## src/rtl/fb_pkg.sv

```systemverilog
// Shared frame-buffer definitions: geometry constants and the arbiter state type.
package fb_pkg;

   localparam int FB_ADDR_W     = 15;
   localparam int FB_DATA_W     = 4;
   localparam int FB_LINE_WORDS = 80;   // word address = col + line * FB_LINE_WORDS

   // Last grant type issued by the arbiter
   typedef enum logic {
      S_RD = 1'b0,
      S_WR = 1'b1
   } fb_arb_state_t;

endpackage

```

## src/rtl/fb_wr_fifo.sv

```systemverilog
// Small synchronous write buffer holding {address, nibble} pairs.
// A push while full is accepted only if a pop happens in the same cycle;
// otherwise the entry is discarded and o_drop pulses.
module fb_wr_fifo
   import fb_pkg::*;
#(
   parameter int DEPTH = 4,
   parameter int AW    = FB_ADDR_W,
   parameter int DW    = FB_DATA_W
) (
   input  logic                     i_clk,
   input  logic                     i_rst_n,
   input  logic                     i_push,
   input  logic [AW-1:0]            i_addr,
   input  logic [DW-1:0]            i_data,
   input  logic                     i_pop,
   output logic [AW-1:0]            o_addr,
   output logic [DW-1:0]            o_data,
   output logic                     o_full,
   output logic                     o_empty,
   output logic                     o_drop,
   output logic [$clog2(DEPTH):0]   o_level
);

   localparam int PTR_W = $clog2(DEPTH);
   localparam int LVL_W = $clog2(DEPTH) + 1;

   logic [AW+DW-1:0] r_mem [DEPTH];
   logic [PTR_W-1:0] r_wr_ptr;
   logic [PTR_W-1:0] r_rd_ptr;
   logic [LVL_W-1:0] r_level;
   logic             w_do_push;
   logic             w_do_pop;

   assign o_full    = (r_level == LVL_W'(DEPTH));
   assign o_empty   = (r_level == '0);
   assign w_do_pop  = i_pop & ~o_empty;
   assign w_do_push = i_push & (~o_full | w_do_pop);
   assign o_drop    = i_push & o_full & ~w_do_pop;
   assign o_level   = r_level;

   // Head entry is presented combinationally so the arbiter can drive the RAM this cycle
   assign {o_addr, o_data} = r_mem[r_rd_ptr];

   // Pointers wrap naturally because DEPTH is a power of two
   always_ff @(posedge i_clk or negedge i_rst_n) begin
      if (!i_rst_n) begin
         r_wr_ptr <= '0;
         r_rd_ptr <= '0;
         r_level  <= '0;
      end else begin
         if (w_do_push) r_wr_ptr <= r_wr_ptr + PTR_W'(1);
         if (w_do_pop)  r_rd_ptr <= r_rd_ptr + PTR_W'(1);
         case ({w_do_push, w_do_pop})
            2'b10:   r_level <= r_level + LVL_W'(1);
            2'b01:   r_level <= r_level - LVL_W'(1);
            default: r_level <= r_level;
         endcase
      end
   end

   // Entry storage, no reset needed: contents are only consumed when valid
   always_ff @(posedge i_clk) begin
      if (w_do_push) r_mem[r_wr_ptr] <= {i_addr, i_data};
   end

endmodule

```

## src/rtl/fb_arbiter.sv

```systemverilog
// Frame-buffer arbiter: shares one single-port RAM between buffered pixel
// writes and scanout reads. Reads win unless the write buffer is full or a
// read burst has run MAX_RD_BURST grants with writes waiting.
// Optional statistics counters (dropCnt, stallCnt) are built when the macro
// FB_ARB_STATS_EN is defined.
module fb_arbiter
   import fb_pkg::*;
#(
   parameter int ADDR_W       = FB_ADDR_W,
   parameter int DATA_W       = FB_DATA_W,
   parameter int WFIFO_DEPTH  = 4,
   parameter int MAX_RD_BURST = 8
) (
   input  logic                         pixClk,
   input  logic                         nRst,
   input  logic                         wrPix,
   input  logic [ADDR_W-1:0]            wrAddr,
   input  logic [DATA_W-1:0]            wrData,
   input  logic                         rdReq,
   input  logic [ADDR_W-1:0]            rdAddr,
   output logic                         rdGnt,
   output logic                         rdValid,
   output logic [DATA_W-1:0]            rdData,
   output logic [ADDR_W-1:0]            memAddr,
   output logic                         memWe,
   output logic [DATA_W-1:0]            memWdata,
   input  logic [DATA_W-1:0]            memRdata,
   input  logic                         ovflClr,
   output logic                         ovfl,
   output logic [$clog2(WFIFO_DEPTH):0] fifoLevel
`ifdef FB_ARB_STATS_EN
   ,
   output logic [15:0]                  dropCnt,
   output logic [15:0]                  stallCnt
`endif
);

   localparam int BC_W = $clog2(MAX_RD_BURST + 1);

   logic                r_wrPix_q;
   logic                w_push;
   logic                w_full;
   logic                w_empty;
   logic                w_drop;
   logic [ADDR_W-1:0]   w_head_addr;
   logic [DATA_W-1:0]   w_head_data;
   logic                w_force;
   logic                w_rd_gnt;
   logic                w_wr_gnt;
   logic [BC_W-1:0]     r_burstCnt;
   logic [BC_W-1:0]     w_burstCnt_next;
   fb_arb_state_t       r_state;
   fb_arb_state_t       w_state_next;
   logic [ADDR_W-1:0]   r_last_addr;
   logic [DATA_W-1:0]   r_last_wdata;
   logic                r_rdValid;
   logic [DATA_W-1:0]   r_rdData;
   logic                r_ovfl;

   // One push per rising edge of the write strobe
   assign w_push = wrPix & ~r_wrPix_q;

   fb_wr_fifo #(
      .DEPTH (WFIFO_DEPTH),
      .AW    (ADDR_W),
      .DW    (DATA_W)
   ) u_wr_fifo (
      .i_clk   (pixClk),
      .i_rst_n (nRst),
      .i_push  (w_push),
      .i_addr  (wrAddr),
      .i_data  (wrData),
      .i_pop   (w_wr_gnt),
      .o_addr  (w_head_addr),
      .o_data  (w_head_data),
      .o_full  (w_full),
      .o_empty (w_empty),
      .o_drop  (w_drop),
      .o_level (fifoLevel)
   );

   assign w_force = w_full | ((r_burstCnt == BC_W'(MAX_RD_BURST)) & ~w_empty);

   // State register: remembers the last grant type
   always_ff @(posedge pixClk or negedge nRst) begin
      if (!nRst) r_state <= S_RD;
      else       r_state <= w_state_next;
   end

   // Next-state: follow whichever grant was issued, hold while idle
   always_comb begin
      w_state_next = r_state;
      if (w_wr_gnt)      w_state_next = S_WR;
      else if (w_rd_gnt) w_state_next = S_RD;
   end

   // Grant decision and RAM port drive; grants are suppressed while in reset
   always_comb begin
      w_rd_gnt = 1'b0;
      w_wr_gnt = 1'b0;
      if (nRst) begin
         if (w_force)       w_wr_gnt = 1'b1;
         else if (rdReq)    w_rd_gnt = 1'b1;
         else if (!w_empty) w_wr_gnt = 1'b1;
      end
      rdGnt    = w_rd_gnt;
      memWe    = w_wr_gnt;
      memAddr  = r_last_addr;
      memWdata = r_last_wdata;
      if (w_wr_gnt) begin
         memAddr  = w_head_addr;
         memWdata = w_head_data;
      end else if (w_rd_gnt) begin
         memAddr  = rdAddr;
      end
   end

   // Burst length: counts reads granted while writes are waiting
   always_comb begin
      w_burstCnt_next = r_burstCnt;
      if (w_wr_gnt || w_empty)
         w_burstCnt_next = '0;
      else if (w_rd_gnt && (r_burstCnt != BC_W'(MAX_RD_BURST)))
         w_burstCnt_next = r_burstCnt + BC_W'(1);
   end

   // Edge detector, burst counter, held RAM drive values and read pipeline
   always_ff @(posedge pixClk or negedge nRst) begin
      if (!nRst) begin
         r_wrPix_q    <= 1'b0;
         r_burstCnt   <= '0;
         r_last_addr  <= '0;
         r_last_wdata <= '0;
         r_rdValid    <= 1'b0;
         r_rdData     <= '0;
      end else begin
         r_wrPix_q    <= wrPix;
         r_burstCnt   <= w_burstCnt_next;
         r_last_addr  <= memAddr;
         r_last_wdata <= memWdata;
         r_rdValid    <= w_rd_gnt;
         if (r_rdValid) r_rdData <= memRdata;
      end
   end

   // Read data follows the RAM on the valid cycle and holds afterwards
   assign rdValid = r_rdValid;
   assign rdData  = r_rdValid ? memRdata : r_rdData;

   // Sticky overflow flag; a new drop beats a simultaneous clear
   always_ff @(posedge pixClk or negedge nRst) begin
      if (!nRst)        r_ovfl <= 1'b0;
      else if (w_drop)  r_ovfl <= 1'b1;
      else if (ovflClr) r_ovfl <= 1'b0;
   end

   assign ovfl = r_ovfl;

`ifdef FB_ARB_STATS_EN
   logic [15:0] r_dropCnt;
   logic [15:0] r_stallCnt;

   // Saturating counters of dropped writes and stalled read cycles
   always_ff @(posedge pixClk or negedge nRst) begin
      if (!nRst) begin
         r_dropCnt  <= '0;
         r_stallCnt <= '0;
      end else begin
         if (w_drop && (r_dropCnt != 16'hFFFF))
            r_dropCnt <= r_dropCnt + 16'd1;
         if (rdReq && !w_rd_gnt && (r_stallCnt != 16'hFFFF))
            r_stallCnt <= r_stallCnt + 16'd1;
      end
   end

   assign dropCnt  = r_dropCnt;
   assign stallCnt = r_stallCnt;
`endif

endmodule

```

## config.mk

```make
export PLATFORM = asap7
export DESIGN_NAME = fb_arbiter
export DESIGN_NICKNAME = d
export VERILOG_FILES = /design/src/rtl/fb_pkg.sv /design/src/rtl/fb_wr_fifo.sv /design/src/rtl/fb_arbiter.sv
export SDC_FILE = /design/constraint.sdc
export NUM_CORES = 1
export LEC_CHECK = 0
export BUFFER_PORTS_ARGS = -buffer_cell BUFx2_ASAP7_75t_R
export CORE_MARGIN = 2.5
export CORE_UTILIZATION = 55
export CORNER = BC
export DETAILED_ROUTE_END_ITERATION = 8
export PLACE_DENSITY = 0.77
export SYNTH_ARGS = -nofsm -noshare
export SYNTH_HDL_FRONTEND = slang
export SYNTH_HIERARCHICAL = 1
export SYNTH_MINIMUM_KEEP_SIZE = 0
export SYNTH_SLANG_ARGS = --single-unit
```

## constraint.sdc

```tcl
# times in ps, capacitances in fF
create_clock -name pixClk -period 310 [get_ports pixClk]
set_input_delay 15.5 -clock pixClk [delete_from_list [all_inputs] [get_ports pixClk]]
set_output_delay 15.5 -clock pixClk [all_outputs]
set_load 2 [all_outputs]
```

# Word level (Yosys, flattened, before mapping)
# Memory sizes are Yosys's and may differ from the RTL's.
# Cells that the tools add are included.
[word_totals] regBits=37 mem_bits_rw=76 inputBits=43 output_inout_bits=30 wordCells=57 n_memories=1
[memory_table] name="u_wr_fifo.r_mem" words=4 word_bits=19 rd=1 rd_clocked_by_memory_dff=0 wr=1 line_no="fb_wr_fifo.sv:28" rtl="logic [AW+DW-1:0] r_mem [DEPTH];"
[op_classes] n_addsub=5 eq_ne=5 n_mux=18 bitwise=12 n_reduce_logical=6
[ops] cell="15-bit 2-to-1 mux" n=2
[ops] cell="4-bit 2-to-1 mux" n=4
[ops] cell="1-bit 2-to-1 mux" n=11
[ops] cell="1-bit bitwise AND" n=6
[ops] cell="3-bit one-hot mux with 2 select lines" n=1
[ops] cell="2-bit nonzero test" n=3
[ops] cell="2-bit by 1-bit adder with 2-bit output, second input constant" n=2
[ops] cell="4-bit by 1-bit adder with 4-bit output, second input constant" n=1
[ops] cell="4-bit equality test, second input constant" n=1
[ops] cell="4-bit inequality test, second input constant" n=1
[ops] cell="1-bit NOT" n=4
[ops] cell="3-bit by 1-bit adder with 3-bit output, second input constant" n=1
[ops] cell="3-bit equality test, second input constant" n=1
[ops] cell="3-bit zero test" n=1
[ops] cell="3-bit by 1-bit subtractor with 3-bit output, second input constant" n=1
[ops] cell="2-bit by 1-bit equality test with 1-bit output, second input constant" n=1
[ops] cell="2-bit equality test, second input constant" n=1
[ops] cell="1-bit OR" n=2
[ops] cell="1-bit logical AND" n=1
[ops] cell="1-bit logical OR" n=1

# Depth between registers and ports, before layout
# Gate-level depths: netlist of the first run.
[logic_depth] word_depth=11 mapped_depth=12 depth_no_buf=9

# By module
# Netlist of the first run, hierarchy kept.
[by_module_without_submodules] module="fb_wr_fifo" instances=1 cells_each=446 area_each_um2=58.203 seq_area_each_um2=24.815
[by_module_without_submodules] module="fb_arbiter" instances=1 cells_each=160 area_each_um2=26.259 seq_area_each_um2=11.372

# Worst setup path after synthesis of the first run
# No wires, ideal clock.
[synth_timing] path_kind="reg2reg" start="reg u_wr_fifo.r_level[0], in the netlist u_wr_fifo/o_level[0]" end="mem u_wr_fifo/r_mem[3][7] (netlist bit)" setup_ps=15.0 t_arrival_ps=270.6 required_time_ps=295.0 path_slack_ps=24.3 path_stages_with_launch=12 n_path_buf=2 cell_sequence="DFFASRHQNx1 AND3x1 NOR2x1 NOR2x1 AO21x2 INVx2 OR2x6 OA211x2 BUFx6f BUFx12f NOR2x2 AO21x2"
[synth_between] elab_chain_cells=11 elab_cells_between_ends=15 classes_between="eq/ne: 1; mux: 6; bitwise: 7; reduce/logical: 1"
[synth_rtl] element="start: declaration" line_no="fb_wr_fifo.sv:31" rtl="logic [LVL_W-1:0] r_level;"
[synth_rtl] element="start signal: assignment" line_no="fb_wr_fifo.sv:55" rtl="2'b10: r_level <= r_level + LVL_W'(1);"
[synth_rtl] element="start signal: assignment" line_no="fb_wr_fifo.sv:56" rtl="2'b01: r_level <= r_level - LVL_W'(1);"
[synth_rtl] element="start signal: assignment" line_no="fb_wr_fifo.sv:57" rtl="default: r_level <= r_level;"
[synth_rtl] element="3-bit zero test *" line_no="fb_wr_fifo.sv:36" rtl="assign o_empty = (r_level == '0);"
[synth_rtl] element="via w_empty" line_no="fb_arbiter.sv:43" rtl="logic w_empty;"
[synth_rtl] element="1-bit NOT" line_no="fb_arbiter.sv:82" rtl="assign w_force = w_full | ((r_burstCnt == BC_W'(MAX_RD_BURST)) & ~w_empty);"
[synth_rtl] element="1-bit bitwise AND" line_no="fb_arbiter.sv:82"
[synth_rtl] element="1-bit OR" line_no="fb_arbiter.sv:82"
[synth_rtl] element="1-bit 2-to-1 mux *" line_no="fb_arbiter.sv:102" rtl="if (w_force) w_wr_gnt = 1'b1;"
[synth_rtl] element="1-bit 2-to-1 mux *" line_no="fb_arbiter.sv:101" rtl="if (nRst) begin"
[synth_rtl] element="via memWe" line_no="fb_arbiter.sv:25" rtl="output logic memWe,"
[synth_rtl] element="1-bit bitwise AND *" line_no="fb_wr_fifo.sv:37" rtl="assign w_do_pop = i_pop & ~o_empty;"
[synth_rtl] element="1-bit OR *" line_no="fb_wr_fifo.sv:38" rtl="assign w_do_push = i_push & (~o_full | w_do_pop);"
[synth_rtl] element="1-bit bitwise AND *" line_no="fb_wr_fifo.sv:38"
[synth_rtl] element="1-bit 2-to-1 mux *" line_no="fb_wr_fifo.sv:64" rtl="if (w_do_push) r_mem[r_wr_ptr] <= {i_addr, i_data};"
[synth_rtl] element="1-bit 2-to-1 mux (not written as such) *" line_no="fb_wr_fifo.sv:64"
[synth_rtl] element="end: declaration" line_no="fb_wr_fifo.sv:28"
# The timed path passes the listed nets; every way through them passes the cells marked *.

# Worst setup path in the final report of the first run
[layout_timing] start="reg u_wr_fifo.r_rd_ptr[0]" end="out memWdata[0]"
[layout_between] elab_chain_cells=2
[layout_rtl] element="start: declaration" line_no="fb_wr_fifo.sv:30" rtl="logic [PTR_W-1:0] r_rd_ptr;"
[layout_rtl] element="start signal: assignment" line_no="fb_wr_fifo.sv:53" rtl="if (w_do_pop) r_rd_ptr <= r_rd_ptr + PTR_W'(1);"
[layout_rtl] element="memory read 4 x 19 bit"
[layout_rtl] element="via w_head_data[0]" line_no="fb_arbiter.sv:46" rtl="logic [DATA_W-1:0] w_head_data;"
[layout_rtl] element="4-bit 2-to-1 mux" line_no="fb_arbiter.sv:110" rtl="if (w_wr_gnt) begin"
[layout_rtl] element="end: declaration" line_no="fb_arbiter.sv:26" rtl="output logic [DATA_W-1:0] memWdata,"
# The timed path passes the listed nets, and every way through them passes these cells.

==> results of run 1 <==
==> sequential cells by signal, indices dropped and copies added, names as in the netlist <==
register,flops
ovfl,1
r_burstCnt,4
r_last_addr,15
r_last_wdata,4
r_rdData,4
r_wrPix_q,1
rdValid,1
u_wr_fifo/o_level,3
u_wr_fifo/r_mem,76
u_wr_fifo/r_rd_ptr,2
u_wr_fifo/r_wr_ptr,2
==> worst max-delay path, delay by kind of cell (launching register included) <==
kind,cells,cell delay [ps]
DFF,1,42
and+or+nand+nor,1,32
AOI/OAI and AO/OA,4,75
buffers and inverters,3,52
==> synth_stat cells <==
| library cell | instances | area share, % |
|---|---|---|
| OR3x1 | 18 | 1.9 |
| INVx1 | 58 | 3.0 |
| OA21x2 | 62 | 7.5 |
| AOI21x1 | 9 | 1.2 |
| AND5x2 | 1 | 0.35 |
| OR5x1 | 3 | 0.41 |
| AO211x2 | 4 | 1.1 |
| AO21x1 | 40 | 4.1 |
| TIEHIx1 | 2 | 0.10 |
| BUFx2 | 30 | 2.6 |
| BUFx12f | 2 | 0.62 |
| AND2x2 | 5 | 0.52 |
| OA211x2 | 38 | 5.2 |
| BUFx4f | 2 | 0.28 |
| OR4x1 | 1 | 0.12 |
| INVx2 | 3 | 0.21 |
| NAND2x2 | 2 | 0.35 |
| AO32x1 | 1 | 0.14 |
| OR2x6 | 1 | 0.21 |
| NOR2x1 | 13 | 1.3 |
| DFFHQNx1 | 76 | 26 |
| OAI21x1 | 16 | 2.2 |
| XNOR2x2 | 7 | 1.3 |
| AND4x1 | 1 | 0.12 |
| OR2x2 | 2 | 0.21 |
| NOR2x2 | 10 | 1.7 |
| DFFASRHQNx1 | 37 | 17 |
| NAND2x1 | 82 | 8.5 |
| BUFx3 | 6 | 0.62 |
| AND3x1 | 30 | 3.1 |
| AO21x2 | 21 | 2.5 |
| OA31x2 | 3 | 0.78 |
| AO31x2 | 12 | 3.3 |
| BUFx6f | 8 | 1.4 |
==> timing repair <==
action | CTS | global route
hold endpoints to repair | 106 | 6
setup buffers | 1 | 1
pin swaps | 1 | 0
hold buffers | 118 | 6
resized for setup | 1 | 4
endpoints found under the setup margin | 12 | 16
==> path summary, 6_finish.rpt <==
| kind | slack, ps | from | to | cells after the start |
|---|---|---|---|---|
| worst max-delay path | -17 | u_wr_fifo/r_rd_ptr[0] | memWdata[0] | 8 |
| worst min-delay path | 2 | rdAddr[10] | r_last_addr[10] | 4 |
| worst max register to register | 8 | u_wr_fifo/o_level[2] | u_wr_fifo/r_mem[1][5] | 9 |
| worst min register to register | 38 | r_last_wdata[2] | r_last_wdata[2] | 1 |
| max in group asynchronous | 262 | nRst | r_last_addr[13] | 4 |
| min in group asynchronous | 11 | nRst | r_burstCnt[2] | 4 |
==> routing by layer <==
metal	GRT usage, %	up-vias	part of all wire [%]
M2	15.8	3338	39
M7	0	-	0
M3	13.5	325	48
M1	-	2454	-
M5	1.95	0	2.9
M6	0	0	0
M4	2.58	44	9.9
==> logic make-up (layout without fill, tap and decap cells) <==
| group | after synthesis | in the layout | share of synthesized area [%] |
|---|---|---|---|
| AO/OA/AOI/OAI | 206 | 206 | 28.2 |
| buffers and inverters | 109 | 309 | 8.70 |
| flip-flops | 113 | 113 | 42.8 |
| other | 2 | 37 | 0.104 |
| XOR/XNOR | 7 | 7 | 1.33 |
| AND/OR/NAND/NOR | 169 | 169 | 18.8 |
==> through the flow <==
| step | area [um2] | hold WS (ps) | TNS (ps) | utilization [%] |
|---|---|---|---|---|
| 5_1_grt | 105 | 0.210 | 0 | 70.5 |
| 2_1_floorplan | 86.0 | -1.40 | 0 | - |
| 4_1_cts | 105 | 0.0759 | 0 | 70.1 |
| 3_5_place_dp | 90.9 | 17.7 | 0 | 60.8 |
| 6_report | 105 | 2.10 | -126 | 70.5 |
| 3_3_place_gp | 90.9 | 17.7 | 0 | 60.8 |
==> layout make-up <==
class | instances | area (um2) | share of cell area [%]
repair buffers | 216 | 16.3 | 15.4
tie cells | 37 | 1.62 | 1.53
clock buffers | 25 | 4.59 | 4.36
flip-flops and latches | 113 | 36.2 | 34.3
well taps | 90 | 2.62 | 2.49
multi-input cells | 382 | 40.9 | 38.8
inverters | 61 | 2.71 | 2.57
clock inverters | 7 | 0.539 | 0.512
==> power breakdown <==
group / internal (mW) / switching [mW] / total [mW]
logic: 0.791 / 0.649 / 1.44
registers: 0.986 / 0.185 / 1.17
clock network: 0.415 / 0.237 / 0.652
==> results.md, run 1 <==
- Worst skew pair latency: 61 ps
- Part of the Yosys area used for sequential elements: 42.8%
- DP Worst Slack: 0.192 ps
- Worst slew pin tran: 175 ps
- Final worst-path cycle share: 106%
- DRC: 0
- Area grow syn2layout: 24.9%
- Fin cells: 931
- Critical path, cell by cell: BUFx6f, NAND2x1, OA21x2, AO21x1, INVx1, OA211x2, AOI21x1, BUFx2
- Fmax: 3.05 GHz
- GPL Wtd Cong: 0.543
- Clock-pin transition on the worst setup and hold timing paths: 10 ps
- Cell area after synthesis: 84.5 um2
- Largest stage delay, worst path: 42 ps
- Post-Synthesis Cells: 606
- Final slew viol count: 0
- Num CTS Buffers: 17
- M3 WL: 817 um
- Die area: 302 um2
- CTS tree: built
- Final setup violating endpoints: 10
- Crit path max fanout: 78
- Vias in the first global route: 5,754
- CP Capture Type: output port
- Largest net degree at the start of global routing: 79
- Max stage delay cell, worst path: DFFASRHQNx1
- Number of fill cells in the layout: 686
- First-pass GRT wire length: 2770 um
- Slew headroom: 45.3%
- Commonest non-fill, non-tap cell in the layout: BUFx2
- Grt ovf: 0
- Num rows: 45
- Post-route ant nets: 0
- GRT Overall Usage: 6.96%
- Clk buf depth: 2
- WS Path Type: reg2out
- Root Driver: BUFx4
- DR WL M4: 170 um
- HPWL after DPL: 1190 um
- Diode count: 0
- Peak supply drop: 0.00728 V
- Violated checks: setup timing
- Hold Vio Cnt, Final: 0
- Avg Inst Size Synth: 0.139 um2
- Iter 0 DRT Violations: 128
- Number of synthesis warnings: 33
- MaxCap Viol Count: 0
- Final nets: 871
- HP Class: in2reg
- Flop and latch count out of synthesis: 113
- Clock Skews: 3.97 ps
- Crit path time final: 327 ps
- RSZ-0062 raised after global routing: no
- Data required, critical path: 295 ps
- Htree depth: 4
- Count of different cell masters after synthesis: 34
- Static leakage: 60.4 nW
- Inst Count DP: 773
- Via count: 6,161
- Share of cells above drive strength 1: 50.1%
- Core ar.: 150 um2
- Post-route total power: 3.26 mW
- Initial core utilization: 56.5%
- Port-buffer cells: 72
- Crit path DAT: 312 ps
- Status: finished with violations
- Die span in y: 17.4 um
- Router iterations before antenna repair: 4
- Num ports: 73
- CP Launch Type: flop
- Clock Sinks: 113
- WL M2: 677 um
- Final WL: 1720 um
- Final worst slack: -17.4 ps
- DIE WIDTH: 17.4 um
- Avg WL per Cell: 1.84 um
- Cell Pwr Density: 30,900 nW/um2
- Vias/cell: 6.62
- Most frequent cells in the layout: 197 x BUFx2, 81 x NAND2x1, 76 x DFFHQNx1
No activity file was read; power rests on OpenSTA's default activity.
==> inputs of run 2 (changes only) <==
- SETUP_SLACK_MARGIN: unset -> 2.0
==> run 2 against run 1 <==
Largest cell class unchanged. Core utilization grew 0.19 points. Sequential power is essentially flat. Fmax grew 0.38%. Critical path depth shrank 2. Wire length grew 0.58%. The run still ends with setup timing unresolved. Combinational power is essentially flat. Critical path type unchanged. Sequential share of layout area shrank 0.095 points. Count of clock-buffer cells in the layout is the same.
==> results.md, run 2 (synthesis gave the netlist of run 1 again) <==
- Status: finished with violations (unchanged)
- Violated checks: setup timing (unchanged)
- Grt ovf: 0 (unchanged)
- Slew headroom: 45.7% (was 45.3%)
- Hold Vio Cnt, Final: 0 (unchanged)
- Most frequent cells in the layout: 197 x BUFx2, 81 x NAND2x1, 76 x DFFHQNx1 (unchanged)
- Reg2reg end: u_wr_fifo/r_mem[3][17] (was u_wr_fifo/r_mem[1][5])
- Vias/cell: 6.63 (was 6.62)
- Net Sw Power: 1.07 mW (about the same)
- Core ar.: 150 um2 (unchanged)
- Crit path max fanout: 78 (unchanged)
- Post-route ant nets: 0 (unchanged)
- DRC: 0 (unchanged)
- Reg2reg path depth: 11 (was 9)
- First-pass GRT wire length: 2770 um (unchanged)
- WHS Path Cells: 4 (unchanged)
- CP Launch Type: flop (unchanged)
- Clock-pin transition on the worst setup and hold timing paths: 10 ps (about the same)
- Die span in y: 17.4 um (unchanged)
- Internal Power: 2.19 mW (about the same)
- Fmax: 3.07 GHz (was 3.05 GHz)
- Htree depth: 4 (unchanged)
- Diode count: 0 (unchanged)
- Largest net degree at the start of global routing: 79 (unchanged)
- Data required, critical path: 295 ps (about the same)
- Largest register by flop count: u_wr_fifo/r_mem (unchanged)
- Port-buffer cells: 72 (unchanged)
- GRT Overall Usage: 6.96% (unchanged)
- HP Class: in2reg (unchanged)
- CP Capture Type: output port (unchanged)
- Final slew viol count: 0 (unchanged)
- Flop-to-flop setup slack: 12 ps (was 8 ps)
- CTS tree: built (unchanged)
- WL M2: 675 um (was 677 um)
- Root Driver: BUFx4 (unchanged)
- Final WL: 1730 um (was 1720 um)
- Commonest non-fill, non-tap cell in the layout: BUFx2 (unchanged)
- Router iterations before antenna repair: 4 (unchanged)
- Clk buf depth: 2 (unchanged)
- Clock Sinks: 113 (unchanged)
- Die area: 302 um2 (unchanged)
- Final setup violating endpoints: 9 (was 10)
- Num rows: 45 (unchanged)
- Static leakage: 60.9 nW (was 60.4 nW)
- Combinational group share of total power: 44.2% (was 44.1%)
- WHS Endpoint: r_last_addr[10] (unchanged)
- Num ports: 73 (unchanged)
- Iter 0 DRT Violations: 118 (was 128)
- DR WL M4: 172 um (was 170 um)
- Clock Skews: 3.70 ps (was 3.97 ps)
- Avg WL per Cell: 1.85 um (was 1.84 um)
- Worst Setup SP: u_wr_fifo/r_rd_ptr[0] (unchanged)
- HPWL after DPL: 1190 um (unchanged)
- Top flop regs: u_wr_fifo/r_mem (76), r_last_addr (15) (unchanged)
- Switch share: 32.9% (was 32.8%)
- GPL Wtd Cong: 0.543 (unchanged)
- Final nets: 873 (was 871)
- Final setup TNS: -115 ps (was -126 ps)
- Hold path start: rdAddr[10] (unchanged)
- Worst slew pin tran: 174 ps (was 175 ps)
- Clk pwr share: 20.0% (about the same)
- Final worst slack: -16.2 ps (was -17.4 ps)
- Max reg flops: 76 (unchanged)
- Post-route total power: 3.27 mW (was 3.26 mW)
- Share of cells above drive strength 1: 50.2% (was 50.1%)
- M3 WL: 828 um (was 817 um)
- Worst skew pair latency: 61 ps (about the same)
- Final worst-path cycle share: 105% (was 106%)
- Crit path time final: 326 ps (was 327 ps)
- Cell Pwr Density: 30,900 nW/um2 (about the same)
- Area grow syn2layout: 25.2% (was 24.9%)
- Crit path DAT: 311 ps (was 312 ps)
- FF-to-FF Start: u_wr_fifo/o_level[2] (unchanged)
- Num CTS Buffers: 17 (unchanged)
- Peak supply drop: 0.00725 V (was 0.00728 V)
- DIE WIDTH: 17.4 um (unchanged)
- MaxCap Viol Count: 0 (unchanged)
- RSZ-0062 raised after global routing: no (unchanged)
- Initial core utilization: 56.5% (unchanged)
- Vias in the first global route: 5,754 (unchanged)
- WS Path Type: reg2out (unchanged)
- Via count: 6,186 (was 6,161)
- Part of the power in registers: 35.8% (was 35.9%)
## run 2: cell types whose count changed in the layout (fill, tap and decap cells not counted), sizes merged
| cell | before | now |
|---|---|---|
| BUF | 241 | 243 |
## run 2: power groups by stage
stage          Clock (mW)  Sequential, mW  Combinational [mW]
6_report            0.654            1.17                1.44
2_1_floorplan           0            1.17                1.19
5_1_grt             0.676            1.18                1.51
3_3_place_gp            0            1.18                1.33
3_5_place_dp            0            1.18                1.34
4_1_cts             0.658            1.17                1.43
## run 2: worst max-delay path, cell delays in order (launching register included)
cell and delay [ps]:
DFFASRHQNx1 42, BUFx6f 28, OA211x2 51, AO21x1 19, OA211x2 29, AO31x2 17, BUFx2 16
## run 2: per-stage QoR
stage          util, %  setup WS (ps)  cell area, um2  hold WS (ps)  std cells
2_1_floorplan        -           24.3            86.0         -1.40        641
3_3_place_gp      60.8           6.44            90.9          17.7        773
3_5_place_dp      60.8          0.192            90.9          17.7        773
4_1_cts           70.1           4.30             105        0.0759        924
5_1_grt           70.7           4.08             106         0.210        933
6_report          70.7          -16.2             106          2.14        933
## run 2: layout make-up
cell class              count  area, um2
clock buffers              25       4.59
inverters                  61       2.71
well taps                  90       2.62
multi-input cells         382       40.9
clock inverters             7      0.539
fillers                   682       43.8
flip-flops and latches    113       36.2
tie cells                  37       1.62
repair buffers            218       16.6
## run 2: how the worst max path moves through the flow
stage / depth (start not counted) / to / slack (ps)
after floorplan: 11 / u_wr_fifo/r_mem[3][7] / 24
after global placement: 9 / u_wr_fifo/r_mem[1][0] / 6
after detailed placement: 9 / u_wr_fifo/r_mem[1][5] / 0.2
after CTS: 7 / memAddr[13] / 4
after global routing: 7 / memAddr[13] / 4
final: 6 / memAddr[12] / -16
## run 2: what timing repair did
action                                 CTS  global route
hold buffers                           118             6
endpoints found under the hold margin  106             6
setup buffers                            1             3
resized for setup                        1             4
pin swaps                                1             1
setup endpoints to repair               12            27
## run 2: per-layer routing
layer,global-route usage [%],part of all wire (%),vias up
M4,2.58,10,41
M7,0,0,-
M2,15.8,39,3345
M1,-,-,2458
M3,13.5,48,342
M5,1.95,2.8,0
M6,0,0,0
==> inputs of run 3 (changes only) <==
- BUFFER_PORTS_ARGS: -buffer_cell BUFx2_ASAP7_75t_R -> -buffer_cell BUFx4_ASAP7_75t_R
- REMOVE_ABC_BUFFERS: unset -> 1
==> run 3 against run 2 <==
The flow now finishes without violations. Sequential power hardly changed. Register-to-register slack about the same. Die area unchanged. Power grew 1.6%. Clock skew decreased by 0.67 ps. Global-route usage increased by 0.14 points. Design area is 0.19% higher. First-iteration DRC count decreased by 5.9%. Wire length increased by 4.6%. Highest routed layer unchanged.
==> results.md, run 3 (synthesis gave the netlist of run 1 again) <==
- FF-to-FF Start: u_wr_fifo/o_level[1] (was u_wr_fifo/o_level[2])
- Iter 0 DRT Violations: 111 (was 118)
- M3 WL: 912 um (was 828 um)
- Final setup violating endpoints: 0 (was 9)
- CP Launch Type: flop (unchanged)
- Router iterations before antenna repair: 4 (unchanged)
- WHS Endpoint: u_wr_fifo/r_mem[3][0] (was r_last_addr[10])
- Clk buf depth: 2 (unchanged)
- Grt ovf: 0 (unchanged)
- Post-route total power: 3.32 mW (was 3.27 mW)
- Max reg flops: 76 (unchanged)
- Root Driver: BUFx4 (unchanged)
- Data required, critical path: 295 ps (about the same)
- Crit path time final: 305 ps (was 326 ps)
- Cell Pwr Density: 31,300 nW/um2 (was 30,900 nW/um2)
- Worst slew pin tran: 116 ps (was 174 ps)
- Num rows: 45 (unchanged)
- Worst Setup SP: u_wr_fifo/o_level[1] (was u_wr_fifo/r_rd_ptr[0])
- Worst skew pair latency: 60 ps (was 61 ps)
- Hold Vio Cnt, Final: 0 (unchanged)
- Largest register by flop count: u_wr_fifo/r_mem (unchanged)
- Reg2reg end: u_wr_fifo/r_mem[3][17] (unchanged)
- Die area: 302 um2 (unchanged)
- MaxCap Viol Count: 0 (unchanged)
- Core ar.: 150 um2 (unchanged)
- Area grow syn2layout: 25.4% (was 25.2%)
- Final slew viol count: 0 (unchanged)
- Clock-pin transition on the worst setup and hold timing paths: 10 ps (about the same)
- Slew headroom: 63.8% (was 45.7%)
- HPWL after DPL: 1190 um (about the same)
- RSZ-0062 raised after global routing: no (unchanged)
- Inst Count DP: 772 (was 773)
- Vias in the first global route: 5,592 (was 5,754)
- DIE WIDTH: 17.4 um (unchanged)
- Port-buffer cells: 72 (unchanged)
- Post-route ant nets: 0 (unchanged)
- Num CTS Buffers: 17 (unchanged)
- Largest net degree at the start of global routing: 45 (was 79)
- CP Capture Type: output port (unchanged)
- DR WL M4: 164 um (was 172 um)
- Number of fill cells in the layout: 716 (was 682)
- Htree depth: 4 (unchanged)
- Reg2reg path depth: 11 (unchanged)
- Final worst-path cycle share: 98.3% (was 105%)
- Share of cells above drive strength 1: 48.3% (was 50.2%)
- Status: finished, final reports clean (was finished with violations)
- Final WL: 1810 um (was 1730 um)
- Commonest non-fill, non-tap cell in the layout: BUFx2 (unchanged)
- Hold path start: wrData[0] (was rdAddr[10])
- CTS tree: built (unchanged)
- HP Class: in2reg (unchanged)
- Fin cells: 898 (was 933)
- Fmax: 3.28 GHz (was 3.07 GHz)
- DRC: 0 (unchanged)
- Clock Skews: 3.03 ps (was 3.70 ps)
- First-pass GRT wire length: 2790 um (was 2770 um)
- WL M2: 671 um (was 675 um)
- Num ports: 73 (unchanged)
- Crit path DAT: 289 ps (was 311 ps)
- Flop-to-flop setup slack: 12 ps (about the same)
- Clock Sinks: 113 (unchanged)
- Final nets: 838 (was 873)
- Peak supply drop: 0.00750 V (was 0.00725 V)
- Die span in y: 17.4 um (unchanged)
- Static leakage: 62.5 nW (was 60.9 nW)
- Most frequent cells in the layout: 88 x BUFx2, 82 x NAND2x1, 76 x DFFHQNx1 (was 197 x BUFx2, 81 x NAND2x1, 76 x DFFHQNx1)
- WS Path Type: reg2out (unchanged)
- GPL Wtd Cong: 0.526 (was 0.543)
- Diode count: 0 (unchanged)
- Initial core utilization: 56.5% (unchanged)
- Top flop regs: u_wr_fifo/r_mem (76), r_last_addr (15) (unchanged)
- Avg WL per Cell: 2.01 um (was 1.85 um)
- Final setup TNS: 0 ps (was -115 ps)
- Vias/cell: 6.82 (was 6.63)
- Crit path max fanout: 40 (was 78)
- Via count: 6,127 (was 6,186)
- WHS Path Cells: 4 (unchanged)
- GRT Overall Usage: 7.10% (was 6.96%)
-- run 3: changes by cell type in the layout (fill, tap and decap cells not counted), moves of 2 or more --
cell / change
INVx1: -2
INVx3: -4
INVx2: +2
BUFx2: -109
BUFx3: +2
BUFx4: +72
-- run 3: stage by stage --
step	setup WS (ps)	area (um2)	hold WS [ps]	utilization, %
finish	5.15	106	2.92	70.8
global route	2.52	106	0.105	70.8
global placement	4.30	93.2	22.4	62.3
detailed placement	-3.03	93.2	22.4	62.3
floorplan	-83.7	81.4	-1.40	-
CTS	3.09	104	0.101	69.9
-- run 3: cell type report --
class | instances | area (um2) | area share, %
Tie cell | 37 | 1.62 | 1.53
Timing Repair Buffer | 182 | 16.3 | 15.4
Tap cell | 90 | 2.62 | 2.48
Inverter | 61 | 2.74 | 2.59
Sequential cell | 113 | 36.2 | 34.2
Clock buffer | 30 | 5.18 | 4.89
Multi-Input combinational cell | 383 | 41.1 | 38.8
Clock inverter | 2 | 0.146 | 0.138
-- run 3: worst max path at each step --
stage | to | slack (ps) | depth (start not counted)
after floorplan | u_wr_fifo/r_mem[0][0] | -84 | 8
after global placement | u_wr_fifo/r_mem[1][2] | 4 | 9
after detailed placement | u_wr_fifo/r_mem[1][1] | -3 | 9
after CTS | memAddr[0] | 3 | 8
after global routing | memAddr[8] | 3 | 7
final | memAddr[14] | 5 | 7
-- run 3: repair_timing --
| action | CTS | global route |
|---|---|---|
| pin swaps | 0 | 5 |
| endpoints found under the setup margin | 20 | 35 |
| setup buffers | 0 | 9 |
| hold buffers | 82 | 2 |
| gates cloned | 0 | 1 |
| resized for setup | 2 | 9 |
| endpoints found under the hold margin | 116 | 2 |
-- run 3: per-layer routing --
layer	part of all wire, %	vias up	track usage [%]
M1	-	2391	-
M2	37	3318	15.2
M3	50	361	14.5
M4	9.1	57	2.55
M5	3.2	0	2.16
M6	0	0	0
M7	0	-	0
-- run 3: worst max-delay path: stages (launching register included) --
cell         delay [ps]
DFFASRHQNx1          47
AND3x4               28
INVx2                10
AND5x2               32
BUFx12f              18
OA211x2              32
AO31x2               19
BUFx4                19
-- run 3: report_power, final --
group	internal (mW)	switching, mW	total, mW
Combinational	0.826	0.648	1.47
Sequential	0.986	0.181	1.17
Clock	0.448	0.229	0.677
Total	2.26	1.06	3.32
